===== config.mk =====
export PLATFORM = ihp-sg13g2
export DESIGN_NAME = onehot_decoder_seq
export DESIGN_NICKNAME = d
export VERILOG_FILES = /design/src/rtl/onehot_decoder_seq_pkg.sv /design/src/rtl/bin2onehot.sv /design/src/rtl/onehot_decoder_seq.sv
export SDC_FILE = /design/constraint.sdc
export NUM_CORES = 1
export LEC_CHECK = 0
export BUFFER_PORTS_ARGS = -buffer_cell sg13g2_buf_2
export CORE_UTILIZATION = 50
export DETAILED_ROUTE_END_ITERATION = 6
export PLACE_DENSITY = 0.85
export SLEW_MARGIN = 15
export SYNTH_ARGS = -nofsm -noshare
export SYNTH_HDL_FRONTEND = slang
export SYNTH_SLANG_ARGS = --single-unit

===== constraint.sdc =====
create_clock -name clk -period 1.5 [get_ports clk]
set_input_delay 0.375 -clock clk [delete_from_list [all_inputs] [get_ports clk]]
set_output_delay 0.375 -clock clk [all_outputs]
set_load 0.05 [all_outputs]

===== src/rtl/onehot_decoder_seq_pkg.sv =====
// Shared definitions for the sequential one-hot decoder: mode encodings,
// controller states and the mode-to-state decode.
package onehot_decoder_seq_pkg;

    localparam logic [1:0] MODE_IDLE   = 2'b00;
    localparam logic [1:0] MODE_DIRECT = 2'b01;
    localparam logic [1:0] MODE_SCAN   = 2'b10;
    localparam logic [1:0] MODE_RSVD   = 2'b11;

    typedef enum logic [1:0] {
        S_IDLE   = 2'd0,
        S_DIRECT = 2'd1,
        S_SCAN   = 2'd2
    } state_t;

    // The reserved encoding parks the block in idle.
    function automatic state_t mode_to_state(input logic [1:0] mode);
        state_t s;
        s = S_IDLE;
        case (mode)
            MODE_IDLE:   s = S_IDLE;
            MODE_DIRECT: s = S_DIRECT;
            MODE_SCAN:   s = S_SCAN;
            MODE_RSVD:   s = S_IDLE;
        endcase
        return s;
    endfunction

endpackage


===== src/rtl/bin2onehot.sv =====
// Combinational binary-to-one-hot converter: exactly one output bit set, at
// the position given by bin.
module bin2onehot #(
    parameter  int SEL_W = 3,
    localparam int OUT_W = 1 << SEL_W
) (
    input  logic [SEL_W-1:0] bin,
    output logic [OUT_W-1:0] onehot
);

    // NOTE: every always_comb output gets a default first so no path can infer a latch.
    always_comb begin
        onehot      = '0;
        onehot[bin] = 1'b1;
    end

endmodule


===== src/rtl/onehot_decoder_seq.sv =====
// Sequential one-hot decoder: registered one-hot output driven either by a
// handshaked binary select (DIRECT) or by a timed walk across all outputs (SCAN).
module onehot_decoder_seq
    import onehot_decoder_seq_pkg::*;
#(
    parameter  int SEL_W = 3,
    parameter  int PER_W = 8,
    localparam int OUT_W = 1 << SEL_W
) (
    input  logic             clk,
    input  logic             rst_n,
    input  logic             en,
    input  logic [1:0]       mode,
    input  logic [SEL_W-1:0] sel,
    input  logic             sel_valid,
    output logic             sel_ready,
    input  logic [PER_W-1:0] period,
    output logic [OUT_W-1:0] y,
    output logic             y_valid,
    output logic [SEL_W-1:0] idx,
    output logic             wrap
);

    state_t           state;
    state_t           next_state;
    logic [PER_W-1:0] cnt;
    logic             scan_adv;
    logic [SEL_W-1:0] dec_idx;
    logic [OUT_W-1:0] dec_y;

    assign sel_ready = en && (state == S_DIRECT);

    // dec_idx is the index y will show after this edge; state changes reset it to 0,
    // which also gives the SCAN entry value of y.
    always_comb begin
        next_state = mode_to_state(mode);
        scan_adv   = (cnt >= period);
        dec_idx    = '0;
        if (state == next_state) begin
            if (state == S_DIRECT) begin
                dec_idx = sel;
            end else if (state == S_SCAN) begin
                dec_idx = idx + SEL_W'(1);
            end
        end
    end

    bin2onehot #(
        .SEL_W (SEL_W)
    ) u_bin2onehot (
        .bin    (dec_idx),
        .onehot (dec_y)
    );

    // NOTE: sequential state uses non-blocking assignments so every register sees pre-edge values.
    always_ff @(posedge clk or negedge rst_n) begin
        if (!rst_n) begin
            state   <= S_IDLE;
            y       <= '0;
            y_valid <= 1'b0;
            idx     <= '0;
            cnt     <= '0;
            wrap    <= 1'b0;
        end else if (!en) begin
            wrap <= 1'b0;
        end else begin
            state <= next_state;
            wrap  <= 1'b0;
            case (next_state)
                S_DIRECT: begin
                    if (state != S_DIRECT) begin
                        y       <= '0;
                        y_valid <= 1'b0;
                        idx     <= '0;
                        cnt     <= '0;
                    end else if (sel_valid) begin
                        y       <= dec_y;
                        y_valid <= 1'b1;
                        idx     <= dec_idx;
                    end
                end
                S_SCAN: begin
                    if (state != S_SCAN) begin
                        y       <= dec_y;
                        y_valid <= 1'b1;
                        idx     <= '0;
                        cnt     <= '0;
                    end else if (scan_adv) begin
                        // >= rather than == so a period lowered mid-dwell advances at once.
                        y    <= dec_y;
                        idx  <= dec_idx;
                        cnt  <= '0;
                        wrap <= &idx;
                    end else begin
                        cnt <= cnt + PER_W'(1);
                    end
                end
                default: begin
                    y       <= '0;
                    y_valid <= 1'b0;
                    idx     <= '0;
                    cnt     <= '0;
                end
            endcase
        end
    end

endmodule

======== Yosys cells after proc, flatten, opt, wreduce, memory -nomap -nowiden ========
Cells that the tools add are included.
storage, ports and cells
  memories ................................ 0
  word-level logic and storage cells ...... 61
  register bits ........................... 23
  input bits .............................. 17
  output and inout bits ................... 14
  latch bits .............................. 0
  ROM bits ................................ 0
  memory bits (writable) .................. 0
cells by class
  magnitude comparators ................... 3
  reductions and logical operators ........ 8
  divide/modulo/power cells ............... 0
  eq/ne operators ......................... 14
  shifts and indexed selects .............. 0
  muxes and demuxes ....................... 28
  bitwise gates (word level) .............. 0
  $mul .................................... 0
  $add $sub $neg .......................... 2
operators with widths
  kind                 count
  $mux 8               7
  $pmux 8 s2           2
  $mux 3               7
  $reduce_and 3->1     3
  $add 8x1->8 const B  1
  $eq 2x2->1 const B   4
  $ge 8x8->1           1
  $mux 1               8
  $eq 2x1->1 const B   3
  $ne 2x2->1 const B   3
  $ne 3x3->1 const B   2
  $pmux 2 s3           1
  $pmux 3 s2           1
  $lt 3x4->1 const B   1
  $add 3x1->3 const B  1
  $demux 1 s3          1
  $ge 3x1->1 const B   1
  $eq 2x2->1           1
  $logic_and 1x1->1    2
  $logic_not 2->1      1
  $ne 2x1->1 const B   1
  $pmux 1 s2           1
  $reduce_and 2->1     1
  $reduce_or 2->1      1

======== Depth between registers and ports, before layout ========
Gate-level depths: netlist of the first run.
  depth after elaboration ................. 12
  gate-level depth with buffers ........... 7
  gate-level depth less buffers ........... 6

======== Cells and area by module ========
A second synthesis of the first run with hierarchy kept.
unflattened totals
  cell total of the unflattened synthesis .. 154
  area total of the unflattened synthesis .. 2471.2 um^2
by module, submodules not included
  module              instances  cells an instance  area each (um^2)  seq. area each (um^2)
  onehot_decoder_seq  1          142                2369.6            1126.7
  bin2onehot          1          12                 101.6             0.0

======== Worst setup path before layout of the first run ========
No wires, ideal clock.
  path type ............................... input to register
  start ................................... in mode[1]
  end ..................................... reg idx[2]
  path slack .............................. 0.157 ns
  stages .................................. 7
  setup time .............................. 0.119 ns
  buffers on the path ..................... 1
  data arrival time ....................... 1.224 ns
  data required time ...................... 1.381 ns
  path through ............................ nor2b_2 -> and2_2 -> nand2_2 -> a221oi_1 -> nor3_2 -> buf_8 -> mux2_1
on the way
  longest elaborated chain between the ends .. 8
  elaborated cells on any way between the ends .. 18
  those cells by class .................... 8 x eq/ne; 7 x mux; 3 x reduce/logical
RTL lines
  element                                        line                                                text
  start, declared                                onehot_decoder_seq.sv:13                            input logic [1:0] mode,
  $eq 2x2->1 or $logic_not 2->1 (tied branches)  onehot_decoder_seq_pkg.sv:20                        case (mode)
  $reduce_or 2->1 (no source line)               n/a
  $pmux 2 s3 (*)                                 onehot_decoder_seq_pkg.sv:20
  $eq 2x2->1                                     onehot_decoder_seq.sv:39                            if (state == next_state) begin
  $mux 3                                         onehot_decoder_seq.sv:39
  $mux 3, on equally long branches               onehot_decoder_seq.sv:88, onehot_decoder_seq.sv:76
  $mux 3, on equally long branches               onehot_decoder_seq.sv:83, onehot_decoder_seq.sv:71
  $pmux 3 s2                                     onehot_decoder_seq.sv:69                            case (next_state)
  end signal, assigned                           onehot_decoder_seq.sv:79                            idx <= dec_idx;
  end signal, assigned                           onehot_decoder_seq.sv:91                            idx <= dec_idx;
  end, declared                                  onehot_decoder_seq.sv:20                            output logic [SEL_W-1:0] idx,
Mark *: on every way between the ends. The rest lies on a longest branch, timed or not. The select of a mux whose other input is x is not followed.
A chain may end at the register's enable or synchronous reset.

======== Final worst setup path of the first run ========
  start ................................... reg cnt[3]
  end ..................................... reg y[6]
on the way
  longest elaborated chain between the ends .. 3
RTL lines
  element                            line                      text
  start, declared                    onehot_decoder_seq.sv:26  logic [PER_W-1:0] cnt;
  start signal, assigned             onehot_decoder_seq.sv:95  cnt <= cnt + PER_W'(1);
  $ge 8x8->1                         onehot_decoder_seq.sv:37  scan_adv = (cnt >= period);
  $ne 3x3->1 (no source line)        n/a
  $reduce_and 3->1 (no source line)  n/a
  end signal, assigned               onehot_decoder_seq.sv:77  y <= dec_y;
  end signal, assigned               onehot_decoder_seq.sv:84  y <= dec_y;
  end signal, assigned               onehot_decoder_seq.sv:90  y <= dec_y;
  end, declared                      onehot_decoder_seq.sv:18  output logic [OUT_W-1:0] y,
No other way between the ends.

==> results.toml, run 1 <==
[worst_setup_path]
cp.required_ps = 1570
crit_type = "reg2reg"
critPathLaunch = "cnt[3]"
startpoint_type = "flop"
arrival_ps = 1410
cp-end-kind = "flop"
rr_startpoint = "cnt[3]"
crit_fanout = 8

[timing]
fmax_mhz = 747
hold_ws_ps = 287
slew_headroom_pct = 90.2
clock_skew_ps = 3.79
final-hold-violation-count = 0
post-route-period-util_pct = 89.3
tightest_slew_ps = 247
min_period_ps = 1340
rsz0062_at_grt = "false"
drv_fanout = 0
finalSetupViolations = 0
slew_viol_final = 0

[die]
core_area_mm2 = 0.00477
dieArea_mm2 = 0.0111
num_io_pins = 31
row_count = 18
die_w_um = 106
die_h_um = 106
nWellTaps = 0
initial_core_util_pct = 52.2

[power]
swShare_pct = 17.9
power_density_mw_per_mm2 = 441
switchingPower_uw = 228
intPower_uw = 1050
pwr-share-seq_pct = 68.0
leakage_uw = 0.130
clkPwrFrac_pct = 19.6
p_comb_share_pct = 12.4
ir_drop_uv = 5680

[grt]
antenna_found_initial = 0
grt_pass1_vias = 1198
grt_max_degree = 9
grt_overflow = 0
grt_use_total_pct = 6.06
grt_pass1_wl_mm = 7.41

[placement]
dpl.cell_count = 193
gp_congestion = 0.499
io_buffers = 30
dpl.hpwl_mm = 3.73
dpl_cell_area_mm2 = 0.00281

[clock_tree]
clk_pin_slew_ps = 40
htree_levels = 2
cts_tree = "built"
cts_hold_buffers = 0
numClockSinks = 23
cts-root-buf = "buf_4"
clock_latency_ps = 190
clk_path_buf_depth = 2
cts_setup_buffers = 0
numCtsBuffers = 5
ctsResizeCount = 0

[worst_hold_path]
min-delay-start = "y_valid"
hp-class = "reg2reg"

[final_layout]
regArea_mm2 = 0.00113
nets = 217
stdcell_count = 199
multi_input_area_mm2 = 0.00126
insertedDiodeCount = 0
fin_area_mm2 = 0.00289
drive_above_1_share_pct = 23.1
syn2layout_area_growth_pct = 16.0
fill_cells = 269

[logic_synthesis]
yosys.area.top_type_share_pct = 45.3
ys.flop_type = "dfrbpq_1"
synth-compound-area-share_pct = 10.7
synth_comb_area_leader = "simple AND/OR/NAND/NOR gates"
synth_commonest_cells = "dfrbpq_1 (23), nor2_1 (18), nand2_1 (12), inv_1 (11), mux2_1 (11)"
synth_mux_area_share_pct = 8.82
yosys.area_share.simple_pct = 26.0
synth.most_common_cell = "dfrbpq_1"
synth_fp_nets = 171
ys_seq_elements = 23
syn_area_per_cell_um2 = 16.2
yosys-top-cells-area = "dfrbpq_1 (45%), mux2_1 (8.0%), nor2_1 (5.2%)"
synthesis.area_mm2 = 0.00249
netlist_instances = 154
synth_cell_types = 30
yosys.area.top_type = "dfrbpq_1"
yosysWarnings = 1
synth-xor-area-share_pct = 5.25
seq_area_frac_synth_pct = 45.3

[detailed_routing]
drc_errors = 0
final_antenna_net_count = 0
firstDrtPassIters = 4
via_per_inst = 5.99
wl_per_cell_um = 22.9
num_vias = 1193
initialDrtViolationCount = 117
wl_mm = 4.55

[outcome]
outcome = "completed"

[flow_run]
cap_violations = 0
[worst max-delay path, stage by stage (launching register included)]
cell and delay, ps:
dfrbpq_1 250, inv_1 60, a221oi_1 140, and2_1 130
a221oi_1 100, nor3_2 190, buf_4 180, mux2_1 170
[worst paths after layout]
path	to	slack [ps]	cells past startpoint
worst max register to register	y[6]	160	7
max in group asynchronous	state[1]	820	2
worst min register to register	y_valid	290	2
min in group asynchronous	cnt[4]	370	1
worst max-delay path	y[6]	160	7
worst min-delay path	y_valid	290	2
[logic make-up (layout without fill, tap and decap cells)]
family,count (synthesis),after routing
flip-flops,23,23
XOR/XNOR,9,9
AND/OR/NAND/NOR,71,71
multiplexers,12,12
buffers and inverters,13,58
AO/OA/AOI/OAI,26,26
[routing by layer]
metal	vias up	routed length, um	part of all wire, %	global-route usage [%]
Metal5	-	0	0	0
Metal4	0	149	3.3	0
Metal3	31	2000	44	8.87
Metal2	525	2410	53	16.3
Metal1	637	-	-	-
[state kept, by name, summed over array words and instances, names as in the netlist]
name / cells
cnt: 8
y: 8
idx: 3
state: 2
wrap: 1
y_valid: 1
[power by group through the flow]
| stage | Sequential, uW | Combinational [uW] | Clock (uW) |
|---|---|---|---|
| 3_5_place_dp | 876 | 158 | 0 |
| 3_3_place_gp | 875 | 155 | 0 |
| 6_report | 866 | 158 | 250 |
| 2_1_floorplan | 896 | 82.7 | 0 |
| 5_1_grt | 867 | 172 | 275 |
| 4_1_cts | 866 | 158 | 257 |
[metrics by stage]
stage                     worst slack [ps]  TNS (ps)  utilization, %  power, uW
final                                  161         0            60.6       1270
after global routing                  58.6         0            60.6       1310
after CTS                              154         0            60.6       1280
after detailed placement             -6.01     -6.88            58.9       1030
after global placement                45.8         0            58.9       1030
after floorplan                        157         0               -        979
[cell usage in the layout (no fill, tap or decap), drive strengths merged, types with 9 or more instances in the layout]
master,netlist,final
o21ai,9,9
nand2,14,14
mux2,12,12
nor2,18,18
nor2b,9,9
dfrbpq,23,23
a22oi,9,9
inv,11,12
buf,2,46
[cell type report]
type	count	share of cell area [%]
sequential	23	39.0
timing repair buffer	41	12.4
clock inverter	1	0.188
multi-input combinational	118	43.8
clock buffer	5	2.51
inverter	11	2.07
No activity file was read; power rests on OpenSTA's default activity.
==> run 2, diff against run 1 <==
--- a/config.mk
+++ b/config.mk
@@ -6,9 +6,9 @@
 export NUM_CORES = 1
 export LEC_CHECK = 0
 export BUFFER_PORTS_ARGS = -buffer_cell sg13g2_buf_2
-export CORE_UTILIZATION = 50
+export CORE_UTILIZATION = 55
 export DETAILED_ROUTE_END_ITERATION = 6
-export PLACE_DENSITY = 0.85
+export PLACE_DENSITY = 0.92
 export SLEW_MARGIN = 15
 export SYNTH_ARGS = -nofsm -noshare
 export SYNTH_HDL_FRONTEND = slang
==> results.toml, run 2 (synthesis gave the netlist of run 1 again) <==
[outcome]
outcome = "completed"

[clock_tree]
numCtsBuffers = 5
htree_levels = 2
cts-root-buf = "buf_2"
cts_setup_buffers = 0
cts_tree = "built"
clk_pin_slew_ps = 70
numClockSinks = 23
clock_latency_ps = 200
clk_path_buf_depth = 2
cts_hold_buffers = 0
ctsResizeCount = 0

[worst_setup_path]
startpoint_type = "flop"
crit_fanout = 7
rrSetupSlack_ps = 170
cp.required_ps = 1580
crit_type = "reg2reg"
cp-end-kind = "flop"
arrival_ps = 1420

[grt]
grt_pass1_vias = 1268
grt_overflow = 0
grt_pass1_wl_mm = 7.78
grt_max_degree = 9
antenna_found_initial = 0
grt_use_total_pct = 6.77

[timing]
slew_viol_final = 0
tightest_slew_ps = 255
fin_tns_setup_ps = 0
post-route-period-util_pct = 89.0
final-hold-violation-count = 0
rsz0062_at_grt = "false"
slew_headroom_pct = 89.8
min_period_ps = 1330
clock_skew_ps = 5.43
hold_ws_ps = 305
drv_fanout = 0
finalSetupViolations = 0
fmax_mhz = 749

[die]
initial_core_util_pct = 58.1
core_area_mm2 = 0.00429
row_count = 17
nWellTaps = 0
die_w_um = 102
dieArea_mm2 = 0.0105
die_h_um = 102
num_io_pins = 31

[placement]
dpl_cell_area_mm2 = 0.00282
dpl.hpwl_mm = 3.84
io_buffers = 30
gp_congestion = 0.504

[power]
switchingPower_uw = 228
swShare_pct = 18.8
clkPwrFrac_pct = 15.6
p_comb_share_pct = 13.3
intPower_uw = 984
leakage_uw = 0.106
power_density_mw_per_mm2 = 422
pwr-share-seq_pct = 71.0
ir_drop_uv = 3820

[detailed_routing]
drc_errors = 0
final_antenna_net_count = 0
wl_per_cell_um = 23.5
num_vias = 1261
wl_mm = 4.73
initialDrtViolationCount = 131
via_per_inst = 6.27
firstDrtPassIters = 4

[final_layout]
final_cell_mix = "buf_2 (35), dfrbpq_1 (23), nor2_1 (18), buf_1 (13)"
nets = 219
multi_input_area_mm2 = 0.00126
reg_top3 = "cnt: 8 flops, y: 8 flops, idx: 3 flops"
regArea_mm2 = 0.00113
final_common_cell = "buf_2"
drive_above_1_share_pct = 22.4
final_util_pct = 66.9
syn2layout_area_growth_pct = 15.2
fin_area_mm2 = 0.00287
fill_cells = 202
insertedDiodeCount = 0

[worst_hold_path]
hp-class = "reg2reg"

[flow_run]
cap_violations = 0
## run 2: cell count changes in the layout (fill, tap and decap cells not counted)
cell   change
buf_1      +3
buf_2      +5
buf_4      -6
## run 2: per-stage QoR
step	setup slack (ps)	power [uW]	cells
6_report	165	1210	201
5_1_grt	60.8	1260	201
4_1_cts	170	1220	201
3_5_place_dp	-1.14	1040	195
3_3_place_gp	63.6	1030	195
2_1_floorplan	157	979	154
## run 2: final timing paths
| check | start | cells after the start | end |
|---|---|---|---|
| min in group asynchronous | rst_n | 1 | cnt[4] |
| max in group asynchronous | rst_n | 2 | cnt[6] |
| max reg2reg | cnt[3] | 7 | y[5] |
| min reg2reg | y_valid | 2 | y_valid |
| max | cnt[3] | 7 | y[5] |
| min | y_valid | 2 | y_valid |
## run 2: area by class of cell
class,instances,share of cell area (%)
clock buffer,5,1.58
clock inverter,1,0.190
inverter,11,2.09
multi-input combinational,118,44.1
sequential,23,39.3
timing repair buffer,43,12.8
## run 2: routing by layer
| metal | track usage [%] | wire, um | share of wire (%) | up-vias |
|---|---|---|---|---|
| Metal1 | - | - | - | 642 |
| Metal2 | 18.4 | 2500 | 53 | 571 |
| Metal3 | 9.76 | 1990 | 42 | 46 |
| Metal4 | 0.141 | 233 | 4.9 | 2 |
| Metal5 | 0 | 6 | 0.13 | - |
## run 2: worst max-delay path: stages (launching register included)
cell and delay, ps:
dfrbpq_1 260, inv_1 60, a221oi_1 150, and2_1 130
a221oi_1 100, nor3_2 180, buf_1 170, mux2_1 190
## run 2: power by group through the flow
| stage | logic, uW | registers (uW) | clock network (uW) |
|---|---|---|---|
| floorplan | 82.7 | 896 | 0 |
| global placement | 154 | 875 | 0 |
| detailed placement | 161 | 876 | 0 |
| CTS | 161 | 861 | 195 |
| global route | 174 | 860 | 222 |
| finish | 162 | 861 | 189 |
==> run 3, diff against run 2 <==
--- a/config.mk
+++ b/config.mk
@@ -6,9 +6,9 @@
 export NUM_CORES = 1
 export LEC_CHECK = 0
 export BUFFER_PORTS_ARGS = -buffer_cell sg13g2_buf_2
-export CORE_UTILIZATION = 55
+export CORE_UTILIZATION = 50
 export DETAILED_ROUTE_END_ITERATION = 6
-export PLACE_DENSITY = 0.92
+export PLACE_DENSITY = 0.88
 export SLEW_MARGIN = 15
 export SYNTH_ARGS = -nofsm -noshare
 export SYNTH_HDL_FRONTEND = slang
==> constraint.sdc (replaced) <==
create_clock -name clk -period 1.15 [get_ports clk]
set_input_delay 0.2875 -clock clk [delete_from_list [all_inputs] [get_ports clk]]
set_output_delay 0.2875 -clock clk [all_outputs]
set_load 0.05 [all_outputs]
==> results.toml, run 3 (synthesis gave the netlist of run 1 again) <==
[worst_hold_path]
min-delay-start = "y_valid"
hp-class = "reg2reg"

[outcome]
outcome = "complete, but fails checks"
violations = "setup timing"

[timing]
min_period_ps = 1190
final-hold-violation-count = 0
fin_ws_ps = -36.8
hold_ws_ps = 296
slew_headroom_pct = 91.0
finalSetupViolations = 5
clock_skew_ps = 7.81
post-route-period-util_pct = 103
slew_viol_final = 0
drv_fanout = 0
fmax_mhz = 843
rsz0062_at_grt = "true"
tightest_slew_ps = 225

[clock_tree]
clk_path_buf_depth = 2
clock_latency_ps = 190
cts_hold_buffers = 0
numCtsBuffers = 5
clk_pin_slew_ps = 50
numClockSinks = 23
htree_levels = 2
cts-root-buf = "buf_4"
cts_tree = "built"

[grt]
use_metal3_pct = 10.3
grt_pass1_vias = 1393
grt_max_degree = 9
gr-usage-metal4_pct = 0.177
grt-busiest-layer = "Metal2"
grt_util_metal2_pct = 19.2
antenna_found_initial = 0
grt_overflow = 0
grt_use_total_pct = 7.11
grt_pass1_wl_mm = 8.72

[detailed_routing]
via_per_inst = 5.92
drc_errors = 0
wl_mm = 5.34
num_vias = 1410
final_antenna_net_count = 0
initialDrtViolationCount = 101
firstDrtPassIters = 4
wl_per_cell_um = 22.4

[worst_setup_path]
arrival_ps = 1260
crit_fanout = 4
rr_startpoint = "cnt[2]"
crit_type = "reg2reg"
critPathLaunch = "cnt[2]"
cp-end-kind = "flop"
startpoint_type = "flop"
cp.required_ps = 1220

[power]
leakage_uw = 0.113
swShare_pct = 19.2
pwr-share-seq_pct = 65.5
power_density_mw_per_mm2 = 527
clkPwrFrac_pct = 20.0
p_comb_share_pct = 14.5
ir_drop_uv = 5960
intPower_uw = 1390
switchingPower_uw = 331

[final_layout]
insertedDiodeCount = 0
drive_above_1_share_pct = 29.4
stdcell_count = 238
syn2layout_area_growth_pct = 31.1
final_util_pct = 68.5
reg_top3 = "cnt: 8 flops, y: 8 flops, idx: 3 flops"
final_common_cell = "buf_1"
final_cell_mix = "buf_1 (41), buf_2 (37), dfrbpq_1 (18), nand2_1 (12)"
nets = 256

[die]
die_h_um = 106
initial_core_util_pct = 52.2
nWellTaps = 0
dieArea_mm2 = 0.0111
core_area_mm2 = 0.00477
die_w_um = 106
num_io_pins = 31
row_count = 18

[placement]
dpl.cell_count = 227
dpl.hpwl_mm = 4.06
gp_congestion = 0.491
io_buffers = 30

[flow_run]
cap_violations = 0
-- run 3: changes by cell type in the layout (fill, tap and decap cells not counted), moves of 5 or more --
cell / change
buf_4: +5
nor2_2: +7
dfrbpq_2: +5
buf_1: +28
nor2_1: -7
dfrbpq_1: -5
-- run 3: area by class of cell --
cell class | count | area [um2]
Sequential cell | 23 | 1140
Fill cell | 240 | 1500
Inverter | 11 | 61.7
Clock buffer | 5 | 72.6
Multi-Input combinational cell | 118 | 1310
Clock inverter | 1 | 5.44
Timing Repair Buffer | 80 | 680
-- run 3: stage by stage --
step                TNS [ps]  instance area (um2)  total power, uW  setup WS (ps)
floorplan               -752                 2490             1280          -75.7
global placement       -1770                 3080             1370           -110
detailed placement     -2660                 3080             1370           -172
CTS                    -29.1                 3220             1720          -9.47
global route           -1400                 3260             1780          -94.5
finish                  -134                 3260             1720          -36.8
-- run 3: layer usage --
layer | routed length, um | share of wire (%)
Metal5 | 0 | 0
Metal4 | 286 | 5.4
Metal3 | 2180 | 41
Metal2 | 2880 | 54
-- run 3: final timing paths --
check	endpoint	slack, ps	cells past startpoint
min in group asynchronous	cnt[4]	320	1
worst max-delay path	y[5]	-40	7
worst min register to register	y_valid	300	2
max in group asynchronous	y[3]	540	2
worst max register to register	y[5]	-40	7
worst min-delay path	y_valid	300	2
-- run 3: power groups by stage --
stage / Combinational (uW) / Clock (uW) / Sequential [uW]
after floorplan: 108 / 0 / 1170
after global placement: 231 / 0 / 1140
after detailed placement: 236 / 0 / 1140
after CTS: 247 / 353 / 1120
after global routing: 269 / 386 / 1130
final: 249 / 345 / 1130
-- run 3: repair_timing --
action	CTS	global route
endpoints found under the setup margin	9	21
cloned	0	0
setup buffers	6	4
gates resized for setup	7	14
pin swaps	8	17
-- run 3: critical path, cell delays in order (launching register included) --
cell      delay (ps)
dfrbpq_2         200
inv_2             40
a221oi_1         150
and2_1           130
a221oi_1         110
nor3_2           130
buf_2            140
mux2_1           160
